## src/rtl/posit_mul_arb_if.sv

```systemverilog
// rtl/posit_mul_arb_if.sv - requester, response and multiplier signals of posit_mul_arb
interface posit_mul_arb_if;
  logic        req0_valid;
  logic [31:0] req0_a;
  logic [31:0] req0_b;
  logic        req0_ready;
  logic        req1_valid;
  logic [31:0] req1_a;
  logic [31:0] req1_b;
  logic        req1_ready;
  logic        rsp_valid;
  logic        rsp_ready;
  logic        rsp_id;
  logic [31:0] rsp_result;
  logic        rsp_nar;
  logic        rsp_zero;
  logic        rsp_timeout;
  logic        mul_start;
  logic [31:0] mul_a;
  logic [31:0] mul_b;
  logic [31:0] mul_result;
  logic        mul_done;
  logic        mul_nar;
  logic        mul_zero;
  logic        mul_abort;

  modport slave (
    input  req0_valid, req0_a, req0_b, req1_valid, req1_a, req1_b, rsp_ready,
    input  mul_result, mul_done, mul_nar, mul_zero,
    output req0_ready, req1_ready, rsp_valid, rsp_id, rsp_result, rsp_nar, rsp_zero,
    output rsp_timeout, mul_start, mul_a, mul_b, mul_abort
  );

  modport master (
    output req0_valid, req0_a, req0_b, req1_valid, req1_a, req1_b, rsp_ready,
    output mul_result, mul_done, mul_nar, mul_zero,
    input  req0_ready, req1_ready, rsp_valid, rsp_id, rsp_result, rsp_nar, rsp_zero,
    input  rsp_timeout, mul_start, mul_a, mul_b, mul_abort
  );
endinterface

```

## src/rtl/posit_mul_arb.sv

```systemverilog
// rtl/posit_mul_arb.sv - round-robin sharing of one multi-cycle posit multiplier by two requesters
module posit_mul_arb #(
  parameter int unsigned TIMEOUT_CYCLES = 64
) (
  input logic             clk,
  input logic             rst,
  posit_mul_arb_if.slave  bus
);

  typedef enum logic [1:0] {IDLE, ISSUE, BUSY, RESP} state_t;

  localparam bit          WD_EN   = (TIMEOUT_CYCLES != 0);
  localparam logic [15:0] WD_LAST = 16'(TIMEOUT_CYCLES - 1);

  state_t      state;
  state_t      state_nxt;
  logic        last_grant;
  logic [15:0] wd_cnt;
  logic        grant0;
  logic        grant1;
  logic        accept;
  logic        timeout_hit;

  logic [31:0] mul_a_q;
  logic [31:0] mul_b_q;
  logic        rsp_id_q;
  logic [31:0] rsp_result_q;
  logic        rsp_nar_q;
  logic        rsp_zero_q;
  logic        rsp_timeout_q;

  // On a tie the requester that did not win last time is granted.
  assign grant0      = bus.req0_valid & (~bus.req1_valid | last_grant);
  assign grant1      = bus.req1_valid & (~bus.req0_valid | ~last_grant);
  assign accept      = (state == IDLE) & (grant0 | grant1);
  assign timeout_hit = WD_EN & (state == BUSY) & ~bus.mul_done & (wd_cnt == WD_LAST);

  always_ff @(posedge clk or posedge rst) begin
    if (rst) state <= IDLE;
    else     state <= state_nxt;
  end

  always_comb begin
    state_nxt = state;
    case (state)
      IDLE:    if (accept) state_nxt = ISSUE;
      ISSUE:   if (!bus.mul_done) state_nxt = BUSY;
      BUSY:    if (bus.mul_done || timeout_hit) state_nxt = RESP;
      RESP:    if (bus.rsp_ready) state_nxt = IDLE;
      default: state_nxt = IDLE;
    endcase
  end

  // Combinational outputs are also gated by rst so they drop while reset is held.
  always_comb begin
    bus.req0_ready = 1'b0;
    bus.req1_ready = 1'b0;
    bus.mul_start  = 1'b0;
    bus.mul_abort  = 1'b0;
    bus.rsp_valid  = 1'b0;
    if (!rst) begin
      bus.req0_ready = (state == IDLE) & grant0;
      bus.req1_ready = (state == IDLE) & grant1;
      bus.mul_start  = (state == ISSUE) & ~bus.mul_done;
      bus.mul_abort  = timeout_hit;
      bus.rsp_valid  = (state == RESP);
    end
  end

  always_ff @(posedge clk or posedge rst) begin
    if (rst) begin
      last_grant    <= 1'b1;
      wd_cnt        <= 16'd0;
      mul_a_q       <= 32'd0;
      mul_b_q       <= 32'd0;
      rsp_id_q      <= 1'b0;
      rsp_result_q  <= 32'd0;
      rsp_nar_q     <= 1'b0;
      rsp_zero_q    <= 1'b0;
      rsp_timeout_q <= 1'b0;
    end else begin
      if (accept) begin
        mul_a_q    <= grant1 ? bus.req1_a : bus.req0_a;
        mul_b_q    <= grant1 ? bus.req1_b : bus.req0_b;
        rsp_id_q   <= grant1;
        last_grant <= grant1;
      end
      if (state == ISSUE && !bus.mul_done) begin
        wd_cnt <= 16'd0;
      end
      if (state == BUSY) begin
        if (bus.mul_done) begin
          rsp_result_q  <= bus.mul_result;
          rsp_nar_q     <= bus.mul_nar;
          rsp_zero_q    <= bus.mul_zero;
          rsp_timeout_q <= 1'b0;
        end else begin
          wd_cnt <= wd_cnt + 16'd1;
          if (timeout_hit) begin
            rsp_result_q  <= 32'h8000_0000;
            rsp_nar_q     <= 1'b1;
            rsp_zero_q    <= 1'b0;
            rsp_timeout_q <= 1'b1;
          end
        end
      end
    end
  end

  assign bus.mul_a       = mul_a_q;
  assign bus.mul_b       = mul_b_q;
  assign bus.rsp_id      = rsp_id_q;
  assign bus.rsp_result  = rsp_result_q;
  assign bus.rsp_nar     = rsp_nar_q;
  assign bus.rsp_zero    = rsp_zero_q;
  assign bus.rsp_timeout = rsp_timeout_q;

endmodule

```

## src/flat_wrapper.sv

```systemverilog
// flat-port wrapper written by rule: the top's interface ports become plain ports
module posit_mul_arb_flat 
#(
  parameter int unsigned TIMEOUT_CYCLES = 64
)
  (clk, rst, bus_req0_valid, bus_req0_a, bus_req0_b, bus_req1_valid, bus_req1_a, bus_req1_b, bus_rsp_ready, bus_mul_result, bus_mul_done, bus_mul_nar, bus_mul_zero, bus_req0_ready, bus_req1_ready, bus_rsp_valid, bus_rsp_id, bus_rsp_result, bus_rsp_nar, bus_rsp_zero, bus_rsp_timeout, bus_mul_start, bus_mul_a, bus_mul_b, bus_mul_abort);
  posit_mul_arb_if bus_i ();
  input logic clk;
  input logic rst;
  input wire logic [$bits(bus_i.req0_valid)-1:0] bus_req0_valid;
  input wire logic [$bits(bus_i.req0_a)-1:0] bus_req0_a;
  input wire logic [$bits(bus_i.req0_b)-1:0] bus_req0_b;
  input wire logic [$bits(bus_i.req1_valid)-1:0] bus_req1_valid;
  input wire logic [$bits(bus_i.req1_a)-1:0] bus_req1_a;
  input wire logic [$bits(bus_i.req1_b)-1:0] bus_req1_b;
  input wire logic [$bits(bus_i.rsp_ready)-1:0] bus_rsp_ready;
  input wire logic [$bits(bus_i.mul_result)-1:0] bus_mul_result;
  input wire logic [$bits(bus_i.mul_done)-1:0] bus_mul_done;
  input wire logic [$bits(bus_i.mul_nar)-1:0] bus_mul_nar;
  input wire logic [$bits(bus_i.mul_zero)-1:0] bus_mul_zero;
  output wire logic [$bits(bus_i.req0_ready)-1:0] bus_req0_ready;
  output wire logic [$bits(bus_i.req1_ready)-1:0] bus_req1_ready;
  output wire logic [$bits(bus_i.rsp_valid)-1:0] bus_rsp_valid;
  output wire logic [$bits(bus_i.rsp_id)-1:0] bus_rsp_id;
  output wire logic [$bits(bus_i.rsp_result)-1:0] bus_rsp_result;
  output wire logic [$bits(bus_i.rsp_nar)-1:0] bus_rsp_nar;
  output wire logic [$bits(bus_i.rsp_zero)-1:0] bus_rsp_zero;
  output wire logic [$bits(bus_i.rsp_timeout)-1:0] bus_rsp_timeout;
  output wire logic [$bits(bus_i.mul_start)-1:0] bus_mul_start;
  output wire logic [$bits(bus_i.mul_a)-1:0] bus_mul_a;
  output wire logic [$bits(bus_i.mul_b)-1:0] bus_mul_b;
  output wire logic [$bits(bus_i.mul_abort)-1:0] bus_mul_abort;
  assign bus_i.req0_valid = bus_req0_valid;
  assign bus_i.req0_a = bus_req0_a;
  assign bus_i.req0_b = bus_req0_b;
  assign bus_i.req1_valid = bus_req1_valid;
  assign bus_i.req1_a = bus_req1_a;
  assign bus_i.req1_b = bus_req1_b;
  assign bus_i.rsp_ready = bus_rsp_ready;
  assign bus_i.mul_result = bus_mul_result;
  assign bus_i.mul_done = bus_mul_done;
  assign bus_i.mul_nar = bus_mul_nar;
  assign bus_i.mul_zero = bus_mul_zero;
  assign bus_req0_ready = bus_i.req0_ready;
  assign bus_req1_ready = bus_i.req1_ready;
  assign bus_rsp_valid = bus_i.rsp_valid;
  assign bus_rsp_id = bus_i.rsp_id;
  assign bus_rsp_result = bus_i.rsp_result;
  assign bus_rsp_nar = bus_i.rsp_nar;
  assign bus_rsp_zero = bus_i.rsp_zero;
  assign bus_rsp_timeout = bus_i.rsp_timeout;
  assign bus_mul_start = bus_i.mul_start;
  assign bus_mul_a = bus_i.mul_a;
  assign bus_mul_b = bus_i.mul_b;
  assign bus_mul_abort = bus_i.mul_abort;
  posit_mul_arb #(.TIMEOUT_CYCLES(TIMEOUT_CYCLES)) u_core (.clk(clk), .rst(rst), .bus(bus_i));
endmodule
```

## config.mk

```make
export PLATFORM = asap7
export DESIGN_NAME = posit_mul_arb_flat
export DESIGN_NICKNAME = d
export VERILOG_FILES = /design/src/rtl/posit_mul_arb_if.sv /design/src/rtl/posit_mul_arb.sv /design/src/flat_wrapper.sv
export SDC_FILE = /design/constraint.sdc
export NUM_CORES = 1
export LEC_CHECK = 0
export BUFFER_PORTS_ARGS = -buffer_cell BUFx4_ASAP7_75t_R
export CORE_ASPECT_RATIO = 0.6
export CORE_MARGIN = 1.2
export CORE_UTILIZATION = 47
export CORNER = TC
export CTS_CLUSTER_SIZE = 25
export DETAILED_ROUTE_END_ITERATION = 8
export GPL_TIMING_DRIVEN = 0
export PLACE_DENSITY = 0.79
export SYNTH_ARGS = -nofsm -noshare
export SYNTH_HDL_FRONTEND = slang
export SYNTH_SLANG_ARGS = --single-unit
```

## constraint.sdc

```tcl
# times in ps, capacitances in fF
create_clock -name clk -period 560 [get_ports clk]
set_input_delay 56 -clock clk [delete_from_list [all_inputs] [get_ports clk]]
set_output_delay 56 -clock clk [all_outputs]
set_load 2 [all_outputs]
```

## asap7_excerpts/config.mk

```make
# Some lines of asap7/config.mk
# A value set with ?= is a default, which the design's own settings replace.
export DONT_USE_CELLS          = *x1p*_ASAP7* *xp*_ASAP7*
export DONT_USE_CELLS          += SDF* ICG*
export MIN_ROUTING_LAYER       ?= M2
export MIN_CLK_ROUTING_LAYER   ?= M4
export MAX_ROUTING_LAYER       ?= M7
```

## asap7_excerpts/tech.lef

```lef
# Some lines of asap7/lef/asap7_tech_1x_201209.lef
LAYER M2
  TYPE ROUTING ;
  DIRECTION HORIZONTAL ;
  WIDTH 0.018 ;
  PITCH 0.045 0.036 ;
END M2
LAYER M3
  TYPE ROUTING ;
  DIRECTION VERTICAL ;
  PITCH 0.036 ;
  WIDTH 0.018 ;
END M3
LAYER M4
  TYPE ROUTING ;
  DIRECTION HORIZONTAL ;
  PITCH 0.048 ;
  WIDTH 0.024 ;
END M4
LAYER M5
  TYPE ROUTING ;
  DIRECTION VERTICAL ;
  PITCH 0.048 ;
  WIDTH 0.024 ;
END M5
LAYER M6
  TYPE ROUTING ;
  DIRECTION HORIZONTAL ;
  PITCH 0.064 ;
  WIDTH 0.032 ;
END M6
LAYER M7
  TYPE ROUTING ;
  DIRECTION VERTICAL ;
  PITCH 0.064 ;
  WIDTH 0.032 ;
  TYPE ROUTING ;
  DIRECTION VERTICAL ;
END M7
# Some lines of asap7/lef/asap7sc7p5t_28_R_1x_220121a.lef
SITE asap7sc7p5t
  CLASS CORE ;
  SIZE 0.054 BY 0.270 ;
END asap7sc7p5t
```

## asap7_excerpts/setRC.tcl

```tcl
# Some lines of asap7/setRC.tcl
# Resistance in kohm and capacitance in fF, per um of wire. Final timing uses extracted values instead.
set_layer_rc -layer M2 -resistance 4.62311E-02 -capacitance 1.84542E-01
set_layer_rc -layer M3 -resistance 3.63251E-02 -capacitance 1.53955E-01
set_layer_rc -layer M4 -resistance 2.03083E-02 -capacitance 1.89434E-01
set_layer_rc -layer M5 -resistance 1.93005E-02 -capacitance 1.71593E-01
set_layer_rc -layer M6 -resistance 1.18619E-02 -capacitance 1.76146E-01
set_layer_rc -layer M7 -resistance 1.25311E-02 -capacitance 1.47030E-01
set_wire_rc -signal -resistance 3.23151E-02 -capacitance 1.73323E-01
set_wire_rc -clock -resistance 5.13971E-02 -capacitance 1.44549E-01
```

## asap7_excerpts/cells.lib

```liberty
/* Parts of the Liberty data used for synthesis and timing (excerpt, values as in the source).
   Cells: for some kinds of gate, the type with the most total area after synthesis of run 1. It
   also covers part of the worst setup path after layout of run 1. Some of that path's arcs have
   their delay table, with only the index points near the path's slews and loads. Further tables are
   examples, with their first few index points only. All files have the units and conditions of the
   first. Other cells, attributes and tables are omitted. */
/* asap7/lib/NLDM/asap7sc7p5t_AO_RVT_TT_nldm_211120.lib.gz */
library (asap7sc7p5t_AO_RVT_TT_nldm_211120) {
  delay_model : table_lookup;
  capacitive_load_unit (1,ff);
  leakage_power_unit : "1pW";
  time_unit : "1ps";
  voltage_unit : "1V";
  nom_temperature : 25;
  nom_voltage : 0.7;
  operating_conditions (PVT_0P7V_25C) {
    process : 1;
    temperature : 25;
    voltage : 0.7;
  }
  power_lut_template (power_template_7x7_x1) {
    variable_1 : input_transition_time;
    variable_2 : total_output_net_capacitance;
  }
  cell (AO211x2_ASAP7_75t_R) {
    area : 0.23328;
    leakage_power () {
      value : 187.765;
    }
    pin (Y) {
      direction : output;
      function : "(A1 * A2) + (B) + (C)";
      max_capacitance : 92.16;
      internal_power () {
        related_pin : "C";
        when : "(!A1 * !A2 * !B)";
        rise_power (power_template_7x7_x1) {
          index_1 ("5, 10, 20");
          index_2 ("1.44, 2.88, 5.76");
          values ( \
            "0.150187, 0.15815, 0.166759", \
            "0.142841, 0.150582, 0.159086", \
            "0.133006, 0.138343, 0.145992" \
          );
        }
      }
    }
    pin (A1) {
      direction : input;
      capacitance : 0.904652;
    }
    pin (A2) {
      direction : input;
      capacitance : 0.85239;
    }
    pin (B) {
      direction : input;
      capacitance : 0.820134;
    }
    pin (C) {
      direction : input;
      capacitance : 0.859869;
    }
  }
}
/* asap7/lib/NLDM/asap7sc7p5t_INVBUF_RVT_TT_nldm_220122.lib.gz */
library (asap7sc7p5t_INVBUF_RVT_TT_nldm_211120) {
  lu_table_template (delay_template_7x7_x1) {
    variable_1 : input_net_transition;
    variable_2 : total_output_net_capacitance;
  }
  cell (BUFx4_ASAP7_75t_R) {
    area : 0.10206;
    pin (Y) {
      direction : output;
      function : "A";
      max_capacitance : 184.32;
      timing () {
        related_pin : "A";
        timing_sense : positive_unate;
        timing_type : combinational;
        cell_rise (delay_template_7x7_x1) {
          index_1 ("10, 20, 40");
          index_2 ("2.88, 5.76, 11.52");
          values ( \
            "25.4088, 29.4016, 35.8348", \
            "28.9771, 32.7854, 39.2986", \
            "35.6106, 39.4194, 45.9622" \
          );
        }
      }
    }
    pin (A) {
      direction : input;
      capacitance : 0.538751;
    }
  }
  cell (INVx1_ASAP7_75t_R) {
    area : 0.04374;
    leakage_power () {
      value : 51.1588;
    }
    pin (Y) {
      direction : output;
      function : "!A";
      max_capacitance : 46.08;
      timing () {
        related_pin : "A";
        timing_sense : negative_unate;
        timing_type : combinational;
        cell_rise (delay_template_7x7_x1) {
          index_1 ("40, 80");
          index_2 ("2.88, 5.76");
          values ( \
            "28.2361, 39.9619", \
            "38.7407, 54.3196" \
          );
        }
      }
    }
    pin (A) {
      direction : input;
      capacitance : 0.619928;
    }
  }
}
/* asap7/lib/NLDM/asap7sc7p5t_OA_RVT_TT_nldm_211120.lib.gz */
library (asap7sc7p5t_OA_RVT_TT_nldm_211120) {
  cell (OA211x2_ASAP7_75t_R) {
    area : 0.11664;
    leakage_power () {
      value : 158.446;
    }
    pin (Y) {
      direction : output;
      function : "(A1 * B * C) + (A2 * B * C)";
      max_capacitance : 92.16;
    }
    pin (A1) {
      direction : input;
      capacitance : 0.488092;
    }
    pin (A2) {
      direction : input;
      capacitance : 0.516908;
    }
    pin (B) {
      direction : input;
      capacitance : 0.393812;
    }
    pin (C) {
      direction : input;
      capacitance : 0.404454;
    }
  }
}
/* asap7/lib/NLDM/asap7sc7p5t_SEQ_RVT_TT_nldm_220123.lib */
library (asap7sc7p5t_SEQ_RVT_TT_nldm_220123) {
  lu_table_template (delay_template_7x7) {
    variable_1 : input_net_transition;
    variable_2 : total_output_net_capacitance;
  }
  power_lut_template (passive_power_template_7x1) {
    variable_1 : input_transition_time;
  }
  cell (DFFASRHQNx1_ASAP7_75t_R) {
    area : 0.37908;
    leakage_power () {
      value : 288.555;
    }
    pin (QN) {
      direction : output;
      function : "IQN";
      max_capacitance : 46.08;
      timing () {
        related_pin : "CLK";
        timing_sense : non_unate;
        timing_type : rising_edge;
        cell_fall (delay_template_7x7) {
          index_1 ("10, 20");
          index_2 ("2.88, 5.76");
          values ( \
            "68.9454, 82.3745", \
            "72.3062, 85.7377" \
          );
        }
      }
    }
    pin (CLK) {
      direction : input;
      capacitance : 0.462899;
      internal_power () {
        when : "(!D * !RESETN * !SETN * !QN)";
        rise_power (passive_power_template_7x1) {
          index_1 ("5, 10, 20");
          values ( \
            "0.267014, 0.264108, 0.259228" \
          );
        }
      }
    }
    pin (D) {
      direction : input;
      capacitance : 0.561679;
    }
    pin (RESETN) {
      direction : input;
      capacitance : 0.73979;
    }
    pin (SETN) {
      direction : input;
      capacitance : 1.07945;
    }
    ff (IQN,IQNN) {
      clear : "!SETN";
      clocked_on : "CLK";
      next_state : "!D";
      preset : "!RESETN";
    }
  }
}
/* asap7/lib/NLDM/asap7sc7p5t_SIMPLE_RVT_TT_nldm_211120.lib.gz */
library (asap7sc7p5t_SIMPLE_RVT_TT_nldm_211120) {
  lu_table_template (delay_template_7x7_x1) {
    variable_1 : input_net_transition;
    variable_2 : total_output_net_capacitance;
  }
  cell (AND5x1_ASAP7_75t_R) {
    area : 0.11664;
    pin (Y) {
      direction : output;
      function : "(A * B * C * D * E)";
      max_capacitance : 368.64;
      timing () {
        related_pin : "A";
        timing_sense : positive_unate;
        timing_type : combinational;
        cell_rise (delay_template_7x7_x1) {
          index_1 ("40, 80");
          index_2 ("5.76, 11.52");
          values ( \
            "63.8205, 87.3879", \
            "71.99, 95.6801" \
          );
        }
      }
    }
    pin (A) {
      direction : input;
      capacitance : 0.515454;
    }
    pin (B) {
      direction : input;
      capacitance : 0.467662;
    }
    pin (C) {
      direction : input;
      capacitance : 0.466734;
    }
    pin (D) {
      direction : input;
      capacitance : 0.468173;
    }
    pin (E) {
      direction : input;
      capacitance : 0.505024;
    }
  }
  cell (NAND3x1_ASAP7_75t_R) {
    area : 0.16038;
    pin (Y) {
      direction : output;
      function : "(!A) + (!B) + (!C)";
      max_capacitance : 46.08;
      timing () {
        related_pin : "B";
        timing_sense : negative_unate;
        timing_type : combinational;
        cell_fall (delay_template_7x7_x1) {
          index_1 ("40, 80");
          index_2 ("2.88, 5.76, 11.52");
          values ( \
            "22.3745, 31.3846, 47.615", \
            "28.0772, 38.8697, 57.089" \
          );
        }
      }
    }
    pin (A) {
      direction : input;
      capacitance : 1.29358;
    }
    pin (B) {
      direction : input;
      capacitance : 1.26033;
    }
    pin (C) {
      direction : input;
      capacitance : 1.208;
    }
  }
  cell (NOR2x1_ASAP7_75t_R) {
    area : 0.08748;
    pin (Y) {
      direction : output;
      function : "(!A * !B)";
      max_capacitance : 46.08;
      timing () {
        related_pin : "B";
        timing_sense : negative_unate;
        timing_type : combinational;
        cell_rise (delay_template_7x7_x1) {
          index_1 ("10, 20, 40");
          index_2 ("0.72, 1.44");
          values ( \
            "9.71345, 12.7294", \
            "12.2779, 15.8252", \
            "15.6756, 20.4139" \
          );
        }
      }
    }
    pin (A) {
      direction : input;
      capacitance : 1.00136;
    }
    pin (B) {
      direction : input;
      capacitance : 1.01718;
    }
  }
}
```

# [Use of the excerpt's cells after synthesis of run 1]
[synth_cells_by_type] lib_cell="DFFASRHQNx1" n=119 area_um2=45.111
[synth_cells_by_type] lib_cell="AO211x2" n=64 area_um2=14.930
[synth_cells_by_type] lib_cell="OA211x2" n=70 area_um2=8.165
[synth_cells_by_type] lib_cell="INVx1" n=125 area_um2=5.468
[synth_cells_by_type] lib_cell="NOR2x1" n=47 area_um2=4.112
[synth_cells_by_type] lib_cell="AND5x1" n=3 area_um2=0.350
[synth_cells_by_type] lib_cell="NAND3x1" n=1 area_um2=0.160
[synth_cells_by_type] lib_cell="other types (19)" n=230 area_um2=22.409
[synth_cells_by_type] lib_cell="all cells" n=659 area_um2=100.704

# [Worst setup path after layout of run 1, arc by arc]
# Loads are pin plus wire capacitance. Wire resistance can move a delay away from a plain table lookup.
[layout_launch] path_type="reg-to-output" launch_clock_arrival_ps=82.3
[layout_path_arcs] lib_cell="DFFASRHQNx1" pins="CLK -> QN" edge_in_out="rise -> fall" wire_delay_in_ps=0.0 in_slew_ps=13.9 output_load_fF=4.07 arc_delay_ps=75.6 out_arrival_ps=157.9
[layout_path_arcs] lib_cell="INVx1" pins="A -> Y" edge_in_out="fall -> rise" wire_delay_in_ps=0.3 in_slew_ps=47.7 output_load_fF=5.36 arc_delay_ps=40.7 out_arrival_ps=198.9
[layout_path_arcs] lib_cell="AND5x1" pins="A -> Y" edge_in_out="rise -> rise" wire_delay_in_ps=0.8 in_slew_ps=56.8 output_load_fF=5.83 arc_delay_ps=66.9 out_arrival_ps=266.6
[layout_path_arcs] lib_cell="NAND3x1" pins="B -> Y" edge_in_out="rise -> fall" wire_delay_in_ps=1.1 in_slew_ps=62.4 output_load_fF=7.70 arc_delay_ps=40.3 out_arrival_ps=308.0
[layout_path_arcs] lib_cell="BUFx3" pins="A -> Y" edge_in_out="fall -> fall" wire_delay_in_ps=1.3 in_slew_ps=61.2 output_load_fF=8.25 arc_delay_ps=41.5 out_arrival_ps=350.8
[layout_path_arcs] lib_cell="NOR2x1" pins="B -> Y" edge_in_out="fall -> rise" wire_delay_in_ps=1.0 in_slew_ps=26.1 output_load_fF=0.55 arc_delay_ps=12.4 out_arrival_ps=364.2
[layout_path_arcs] lib_cell="BUFx4" pins="A -> Y" edge_in_out="rise -> rise" wire_delay_in_ps=0.0 in_slew_ps=14.2 output_load_fF=2.26 arc_delay_ps=26.0 out_arrival_ps=390.2
[layout_path_end] t_arrival_ps=390.4 required_time_ps=504.0 slack_ps=113.6

==> qor.yml, run 1 <==
powerDensity_nw_per_um2: 10320
path_delay_family: "simple AND/OR/NAND/NOR gates"
critical_path_depth: 6
cts_buffers: 17
drtPass1Iterations: 4
path_max_fanout: 10
tritoncts: "done"
slew_headroom_pct: 69.74
crit_type: "flop to output port"
die_h_um: 13.74
cts_root_buf: "BUFx4"
grt_pass1_wl_um: 4200
crit_chain: "INVx1 -> AND5x1 -> NAND3x1 -> BUFx3 -> NOR2x1 -> BUFx4"
cap_violations: 0
ys_types: 26
numPortBuffers: 272
start_util_pct: 48.27
async_reset_ff_share_pct: 100.0
crit_required_ps: 504
critPathArrivalTime_ps: 390
fin_cells: 1200
ys_seq_area_share_pct: 44.80
multi_input_area_sq_um: 45.75
clock_path_buffers: 2
rsz0062_at_grt: "false"
ys_ff_latch: 119
finalHoldViolations: 0
viasPerCell: 7.050
clock_sinks: 119
synth_top_area_share_pct: 44.80
setup_viol: 0
synthTopCellsByCount: "125 x INVx1, 119 x DFFASRHQNx1, 70 x OA211x2"
yosys_warnings: 1
whs_ps: 5.562
grt_max_degree: 52
diodes: 0
rows: 41
yosysMostFrequentCell: "INVx1"
hold_path.class: "primary input to flop"
syn_inst: 659
via_count: 8460
htree_levels: 4
fin_skew_ps: 4.911
worst_pin_slew_ps: 96.83
fin_nets: 1273
cp_slowest_cell: "DFFASRHQNx1"
period_share_pct: 79.72
start_kind: "flop"
syn_to_final_growth_pct: 43.67
fin_crit_ps: 446.4
timing.fmax_ghz: 2.240
hold_path_depth: 3
wl_per_cell_um: 2.312
end_kind: "output port"
grt_usage_pct: 11.25
slew_violations: 0
clkTransAtPathRegs_ps: 14
grt_remaining_overflow: 0
drive_gt1_share_pct: 54.47
insertion_delay_ps: 83
vdd_drop_max_uv: 3787
fp.dieW_um: 21.30
critPathBufInv: 3
dpl.cell_count: 1133
hpwlAfterDp_um: 2147
grt_pass1_vias: 7773
p_leak_nw: 111.4
wl_um: 2774
design.die.area_sq_um: 292.6
nFillCells: 1083
syn_area_sq_um: 100.7
max_stage_delay_ps: 76
outcome: "complete, no violations"
synthTopCellsByArea: "DFFASRHQNx1 45%, AO211x2 15%, OA211x2 8.1%"
drt_iter0_drc: 215
syn-mean-instance-area_sq_um: 0.1528
power.total_w: 0.001493
core_region_area_sq_um: 208.6
ios: 273
ant_nets: 0
r2r.worst_path.cells: 5
gp_congestion: 0.5865
drc: 0
seq_area_sq_um: 45.11
yosysTopAreaCell: "DFFASRHQNx1"
fin_setup_tns_ps: 0
synthFlopType: "DFFASRHQNx1"
-- worst reg2reg max path, delay by kind of cell (launching register included) --
family                 cells  stage delay [ps]
and+or+nand+nor            2              109
buffers and inverters      2               87
DFF                        1               76
AOI/OAI and AO/OA          1               32
-- report_power, final --
group | switching, W | internal (W) | leakage [nW]
Sequential | 0.0000546 | 0.000409 | 20.9
Combinational | 0.000341 | 0.000402 | 82.8
Clock | 0.000111 | 0.000175 | 7.62
-- layout by cell type (no fill, tap or decap), types with 2 or more instances in the layout --
cell	Yosys	final
NOR2x1	47	47
OR4x1	7	7
OAI21x1	5	5
INVx1	125	124
AND5x1	3	3
AO22x1	32	32
BUFx10	0	20
OR2x2	5	5
BUFx8	0	2
OR5x1	3	3
AND2x2	3	3
DFFASRHQNx1	119	119
TIEHIx1	1	119
AO211x2	64	64
AOI22x1	2	2
OA211x2	70	70
BUFx4	0	273
AND4x1	7	7
NAND2x1	5	5
AO21x1	18	18
OA21x2	67	67
INVx4	0	3
OR3x1	4	4
BUFx2	55	91
INVx5	0	3
INVx3	0	3
BUFx3	2	2
AND3x1	11	11
-- logic make-up after synthesis --
kind of cell           synth area share, %
other                              0.04343
and+or+nand+nor                      8.788
buffers and inverters                9.729
AOI/OAI and AO/OA                    36.64
DFF                                  44.80
-- metrics by stage --
stage / setup WS (ps) / utilization [%] / cell area, sq um
after detailed placement: 207.1 / 65.58 / 136.8
after global routing: 99.77 / 69.35 / 144.7
after floorplan: 189.0 / - / 105.9
final: 113.6 / 69.35 / 144.7
after CTS: 116.3 / 68.93 / 143.8
after global placement: 79.90 / 65.20 / 136.0
-- worst paths after layout --
| check | start | to | slack, ps |
|---|---|---|---|
| worst max-delay path | u_core.state[1]$_DFFE_PP0P_ | bus_mul_abort | 114 |
| worst min-delay path | bus_rsp_ready | u_core.state[1]$_DFFE_PP0P_ | 6 |
| worst max register to register | u_core.state[1]$_DFFE_PP0P_ | u_core.bus.rsp_result[24]$_DFFE_PP0P_ | 248 |
| worst min register to register | u_core.bus.rsp_id$_DFFE_PP0P_ | u_core.bus.rsp_id$_DFFE_PP0P_ | 57 |
| max in group asynchronous | rst | u_core.last_grant$_DFFE_PP1P_ | 442 |
| min in group asynchronous | rst | u_core.bus.rsp_result[4]$_DFFE_PP0P_ | 16 |
-- sequential cells by signal, indices dropped and copies added (netlist names) --
register / flops
u_core.bus.rsp_zero: 1
u_core.bus.rsp_timeout: 1
u_core.bus.mul_b: 32
u_core.bus.rsp_nar: 1
u_core.bus.mul_a: 32
u_core.last_grant: 1
u_core.bus.rsp_id: 1
u_core.state: 2
u_core.bus.rsp_result: 32
u_core.wd_cnt: 16
-- final cells by class --
class | instances | share of cell area (%)
Multi-Input combinational cell | 356 | 31.62
Sequential cell | 119 | 31.18
Timing Repair Buffer | 309 | 21.48
Inverter | 125 | 3.809
Tie cell | 119 | 3.598
Clock buffer | 24 | 3.185
Buffer | 58 | 2.993
Tap cell | 82 | 1.653
Clock inverter | 8 | 0.4837
-- layer usage --
layer | wire, um | GRT usage [%] | share of wire [%] | up-vias
M2 | 1030 | 27.26 | 37 | 4516
M5 | 191 | 5.044 | 6.9 | 2
M7 | 0 | 0 | 0 | -
M1 | - | - | - | 3071
M6 | 0 | 0 | 0 | 2
M3 | 1126 | 18.05 | 41 | 704
M4 | 425 | 6.101 | 15 | 165
-- what timing repair did --
action,4_1_cts,5_1_grt
gates resized for setup,0,0
hold buffers,23,12
setup endpoints to repair,0,0
setup buffers,0,0
hold endpoints to repair,29,12
No activity file was read; power rests on OpenSTA's default activity.
==> run 2: changes to the inputs <==
--- a/config.mk
+++ b/config.mk
@@ -8,12 +8,12 @@
 export BUFFER_PORTS_ARGS = -buffer_cell BUFx4_ASAP7_75t_R
 export CORE_ASPECT_RATIO = 0.6
 export CORE_MARGIN = 1.2
-export CORE_UTILIZATION = 47
+export CORE_UTILIZATION = 52
 export CORNER = TC
 export CTS_CLUSTER_SIZE = 25
 export DETAILED_ROUTE_END_ITERATION = 8
 export GPL_TIMING_DRIVEN = 0
-export PLACE_DENSITY = 0.79
+export PLACE_DENSITY = 0.82
 export SYNTH_ARGS = -nofsm -noshare
 export SYNTH_HDL_FRONTEND = slang
 export SYNTH_SLANG_ARGS = --single-unit
==> constraint.sdc (replaced) <==
# times in ps, capacitances in fF
create_clock -name clk -period 435 [get_ports clk]
set_input_delay 43.5 -clock clk [delete_from_list [all_inputs] [get_ports clk]]
set_output_delay 43.5 -clock clk [all_outputs]
set_load 2 [all_outputs]
==> run 2 against run 1 <==
Compared with the run above:
- flip-flop and latch count unchanged
- utilization is 7.7 points higher
- register-to-register slack lost 120 ps
- clock-buffer cell count fell by 3
- sequential power is 28% higher
- routed wire length shrank 0.18%
- worst setup slack worse by 92 ps
- global-route usage up 1.2 points
- clock power rose by 27%
==> qor.yml, run 2 (synthesis results as in run 1) <==
drt_iter0_drc: 199
gp_congestion: 0.5877
layout_common_cells: "273 x BUFx4, 124 x INVx1, 119 x DFFASRHQNx1, 119 x TIEHIx1, 94 x BUFx2"
insertion_delay_ps: 85
clock_sinks: 119
tritoncts: "done"
final_common_cell: "BUFx4"
nFillCells: 934
die_h_um: 13.18
p_leak_nw: 111.8
worst_pin_slew_ps: 82.44
ant_nets: 0
hold_path.class: "primary input to flop"
syn_to_final_growth_pct: 44.04
fin_area_sq_um: 145.1
wl_um: 2769
seq_area_sq_um: 45.11
design.die.area_sq_um: 268.4
cap_violations: 0
path_max_fanout: 10
htree_levels: 4
drtPass1Iterations: 4
final_util_pct: 77.07
end_kind: "output port"
fin_skew_ps: 6.511
setup_viol: 0
reg2reg_slack_ps: 125
start_kind: "flop"
start_util_pct: 53.51
crit_required_ps: 392
rsz0062_at_grt: "false"
powerDensity_nw_per_um2: 13250
drive_gt1_share_pct: 54.72
period_share_pct: 95.13
fin_nets: 1277
grt_usage_pct: 12.48
critPathArrivalTime_ps: 370
slew_violations: 0
finalHoldViolations: 0
outcome: "complete, no violations"
postPlaceCellArea_sq_um: 136.8
fin_crit_ps: 413.8
cts_buffers: 17
timing.fmax_ghz: 2.417
crit_type: "flop to output port"
clock_path_buffers: 2
grt_pass1_vias: 7951
core_region_area_sq_um: 188.2
rows: 39
vdd_drop_max_uv: 4682
grt_pass1_wl_um: 4268
cts_setup_buffers: 0
fp.dieW_um: 20.37
viasPerCell: 7.118
ios: 273
grt_remaining_overflow: 0
slew_headroom_pct: 74.24
grt_max_degree: 57
wl_per_cell_um: 2.308
hpwlAfterDp_um: 2125
drc: 0
cts_root_buf: "BUFx4"
multi_input_area_sq_um: 45.93
numPortBuffers: 272
via_count: 8541
diodes: 0
clkTransAtPathRegs_ps: 16
[run 2: changes by cell type in the layout (fill, tap and decap cells not counted), sizes merged]
cell	previous run	this run
INV	133	136
BUF	391	392
[run 2: report_power, final]
group | switching (W) | leakage [nW] | total [W] | internal [W]
Sequential | 0.0000696 | 20.9 | 0.000596 | 0.000527
Combinational | 0.000444 | 83.4 | 0.000963 | 0.000518
Clock | 0.000152 | 7.49 | 0.000363 | 0.000211
Total | 0.000666 | 112 | 0.00192 | 0.00126
[run 2: layout make-up]
type	count	area share (%)
Clock inverter	11	0.7337
Clock buffer	21	2.865
Multi-Input combinational cell	356	31.66
Sequential cell	119	31.10
Inverter	125	3.799
Tap cell	78	1.568
Buffer	58	2.985
Timing Repair Buffer	313	21.70
Tie cell	119	3.588
[run 2: metal layers]
layer / track usage, % / share of wire (%) / wire [um]
M2: 30.08 / 36 / 991
M3: 19.97 / 39 / 1091
M4: 7.197 / 18 / 489
M5: 5.443 / 7.0 / 195
M6: 0 / 0 / 0
M7: 0 / 0 / 0
[run 2: through the flow]
stage / setup TNS, ps / setup slack, ps / power (W) / std cells / hold slack (ps)
6_report: 0 / 21.20 / 0.001922 / 1200 / 4.082
5_1_grt: 0 / 7.710 / 0.001987 / 1200 / 0.02498
4_1_cts: 0 / 3.203 / 0.001925 / 1198 / 1.162
3_5_place_dp: 0 / 97.08 / 0.001554 / 1129 / 56.72
3_3_place_gp: -9.136 / -7.616 / 0.001543 / 1127 / 56.46
2_1_floorplan: 0 / 88.97 / 0.001189 / 777 / 47.89
[run 2: path summary, 6_finish.rpt]
check	from	endpoint	cells after the start
min in group asynchronous	rst	u_core.wd_cnt[3]$_DFF_PP0_	4
min	bus_req0_b[11]	u_core.bus.mul_b[11]$_DFFE_PP0P_	3
max reg2reg	u_core.state[1]$_DFFE_PP0P_	u_core.bus.mul_b[7]$_DFFE_PP0P_	6
max	u_core.state[1]$_DFFE_PP0P_	bus_mul_abort	6
max in group asynchronous	rst	u_core.bus.mul_b[14]$_DFFE_PP0P_	6
min reg2reg	u_core.bus.rsp_id$_DFFE_PP0P_	u_core.bus.rsp_id$_DFFE_PP0P_	1
[run 2: repair_timing]
action                                  CTS  global route
gates resized for setup                   0             1
endpoints found under the hold margin    46             2
hold buffers                             37             2
endpoints found under the setup margin    0             1
[run 2: critical path, stage by stage (launching register included)]
cell and delay (ps):
DFFASRHQNx1 74, INVx1 39, AND5x2 53, NAND3x1 36, BUFx3 41, NOR2x1 13
BUFx4 26
==> run 3: changes to the inputs <==
--- a/config.mk
+++ b/config.mk
@@ -6,14 +6,17 @@
 export NUM_CORES = 1
 export LEC_CHECK = 0
 export BUFFER_PORTS_ARGS = -buffer_cell BUFx4_ASAP7_75t_R
+export CELL_PAD_IN_SITES_DETAIL_PLACEMENT = 1
+export CELL_PAD_IN_SITES_GLOBAL_PLACEMENT = 1
 export CORE_ASPECT_RATIO = 0.6
 export CORE_MARGIN = 1.2
-export CORE_UTILIZATION = 52
+export CORE_UTILIZATION = 41
 export CORNER = TC
 export CTS_CLUSTER_SIZE = 25
 export DETAILED_ROUTE_END_ITERATION = 8
 export GPL_TIMING_DRIVEN = 0
-export PLACE_DENSITY = 0.82
+export PLACE_DENSITY_LB_ADDON = 0.1
+export SETUP_SLACK_MARGIN = 2.0
 export SYNTH_ARGS = -nofsm -noshare
 export SYNTH_HDL_FRONTEND = slang
 export SYNTH_SLANG_ARGS = --single-unit
==> run 3 against run 2 <==
Compared with the run above:
- first-iteration DRC count is 7.5% lower
- global-route usage is 1.3 points lower
- cell count is 2.4% higher
- critical path depth stayed put
- sequential power hardly changed
- worst setup slack better by 9.3 ps
- clock power is 1% lower
- die area is 23% higher
- clock-buffer cell count is 4 higher
- cell area is 1.2% higher
- total power is 0.19% higher
- maximum frequency is 2.3% higher
- largest cell class unchanged
- largest power group unchanged
==> qor.yml, run 3 (synthesis results as in run 1) <==
postPlaceCellArea_sq_um: 137.1
final_common_cell: "BUFx4"
worst_pin_slew_ps: 103.8
worstReg2RegStart: "u_core.state[1]$_DFFE_PP0P_"
seq_area_sq_um: 45.11
insertion_delay_ps: 84
finalHoldViolations: 0
clkTransAtPathRegs_ps: 15
via_count: 8547
critPathLaunch: "u_core.state[1]$_DFFE_PP0P_"
syn_to_final_growth_pct: 45.84
cap_violations: 0
drive_gt1_share_pct: 55.57
whs_ps: 5.200
setup_ws_ps: 30.46
drtPass1Iterations: 4
path_max_fanout: 10
start_util_pct: 42.09
numPortBuffers: 272
timing.fmax_ghz: 2.472
period_share_pct: 93.00
critPathArrivalTime_ps: 361
cts_root_buf: "BUFx4"
grt_max_degree: 48
cts_setup_buffers: 0
multi_input_area_sq_um: 46.06
layout_common_cells: "273 x BUFx4, 124 x INVx1, 119 x DFFASRHQNx1, 119 x TIEHIx1, 115 x BUFx2"
drt_iter0_drc: 184
grt_remaining_overflow: 0
die_h_um: 14.54
ant_nets: 0
cts_buffers: 17
wl_um: 3062
clock_sinks: 119
hpwlAfterDp_um: 2333
wl_per_cell_um: 2.491
clock_path_buffers: 2
fin_setup_tns_ps: 0
drc: 0
p_leak_nw: 113.1
slew_violations: 0
viasPerCell: 6.954
fin_area_sq_um: 146.9
powerDensity_nw_per_um2: 13110
setup_viol: 0
core_region_area_sq_um: 239.3
tritoncts: "done"
grt_util_m4_pct: 5.434
crit_type: "flop to output port"
fin_crit_ps: 404.5
preCtsSetupSlack_ps: 93.35
design.die.area_sq_um: 329.0
ios: 273
vdd_drop_max_uv: 4185
fp.dieW_um: 22.63
use_m3_pct: 19.21
hold_start: "bus_req0_a[27]"
slew_headroom_pct: 67.55
fin_nets: 1297
crit_required_ps: 392
hold_path.class: "primary input to flop"
gp_congestion: 0.5681
use_m2_pct: 25.37
nFillCells: 1764
start_kind: "flop"
htree_levels: 4
grt_usage_pct: 11.16
diodes: 0
end_kind: "output port"
outcome: "complete, no violations"
grt_pass1_vias: 8125
fin_skew_ps: 5.648
rows: 44
rsz0062_at_grt: "false"
grt_pass1_wl_um: 4557
gr-max-usage-layer: "M2"
## run 3: final timing paths
check / endpoint / slack [ps] / cells after the start
setup reg to reg: u_core.bus.mul_a[17]$_DFFE_PP0P_ / 119 / 6
max in group asynchronous: u_core.bus.mul_b[3]$_DFFE_PP0P_ / 288 / 6
setup / recovery: bus_mul_abort / 30 / 6
hold reg to reg: u_core.bus.rsp_id$_DFFE_PP0P_ / 57 / 1
hold / removal: u_core.bus.mul_a[27]$_DFFE_PP0P_ / 5 / 3
min in group asynchronous: u_core.wd_cnt[3]$_DFF_PP0_ / 17 / 4
## run 3: worst max-delay path: stages (launching register included)
cell and delay [ps]:
DFFASRHQNx1 76, INVx1 40, AND5x2 55, NAND3x2 25, BUFx3 36, NOR2x1 14
BUFx4 27
## run 3: layout make-up
type / instances / share of cell area, %
Buffer: 58 / 2.948
Clock buffer: 25 / 3.197
Clock inverter: 6 / 0.3078
Inverter: 125 / 3.753
Multi-Input combinational cell: 356 / 31.36
Sequential cell: 119 / 30.72
Tap cell: 88 / 1.747
Tie cell: 119 / 3.544
Timing Repair Buffer: 333 / 22.43
## run 3: repair_timing
item	CTS	global route
resized for setup	1	1
pin swaps	0	0
hold endpoints to repair	66	26
endpoints found under the setup margin	1	1
hold buffers	36	23
## run 3: report_power, final
group / switching [W] / internal [W] / leakage (nW) / total (W)
logic: 0.000448 / 0.000521 / 84.8 / 0.000969
clock network: 0.000136 / 0.000223 / 7.32 / 0.000359
registers: 0.0000698 / 0.000527 / 20.9 / 0.000597
## run 3: layer usage
layer / part of all wire (%) / wire [um]
M7: 0 / 0
M6: 0 / 0
M5: 7.3 / 223
M4: 11 / 352
M3: 43 / 1326
M2: 38 / 1160
## run 3: through the flow
step           std cells  total power (W)  util (%)
2_1_floorplan        777         0.001189         -
3_3_place_gp        1137         0.001551     56.92
4_1_cts             1206         0.001930     60.60
5_1_grt             1229         0.001998     61.38
3_5_place_dp        1139         0.001564     57.30
6_report            1229         0.001926     61.38
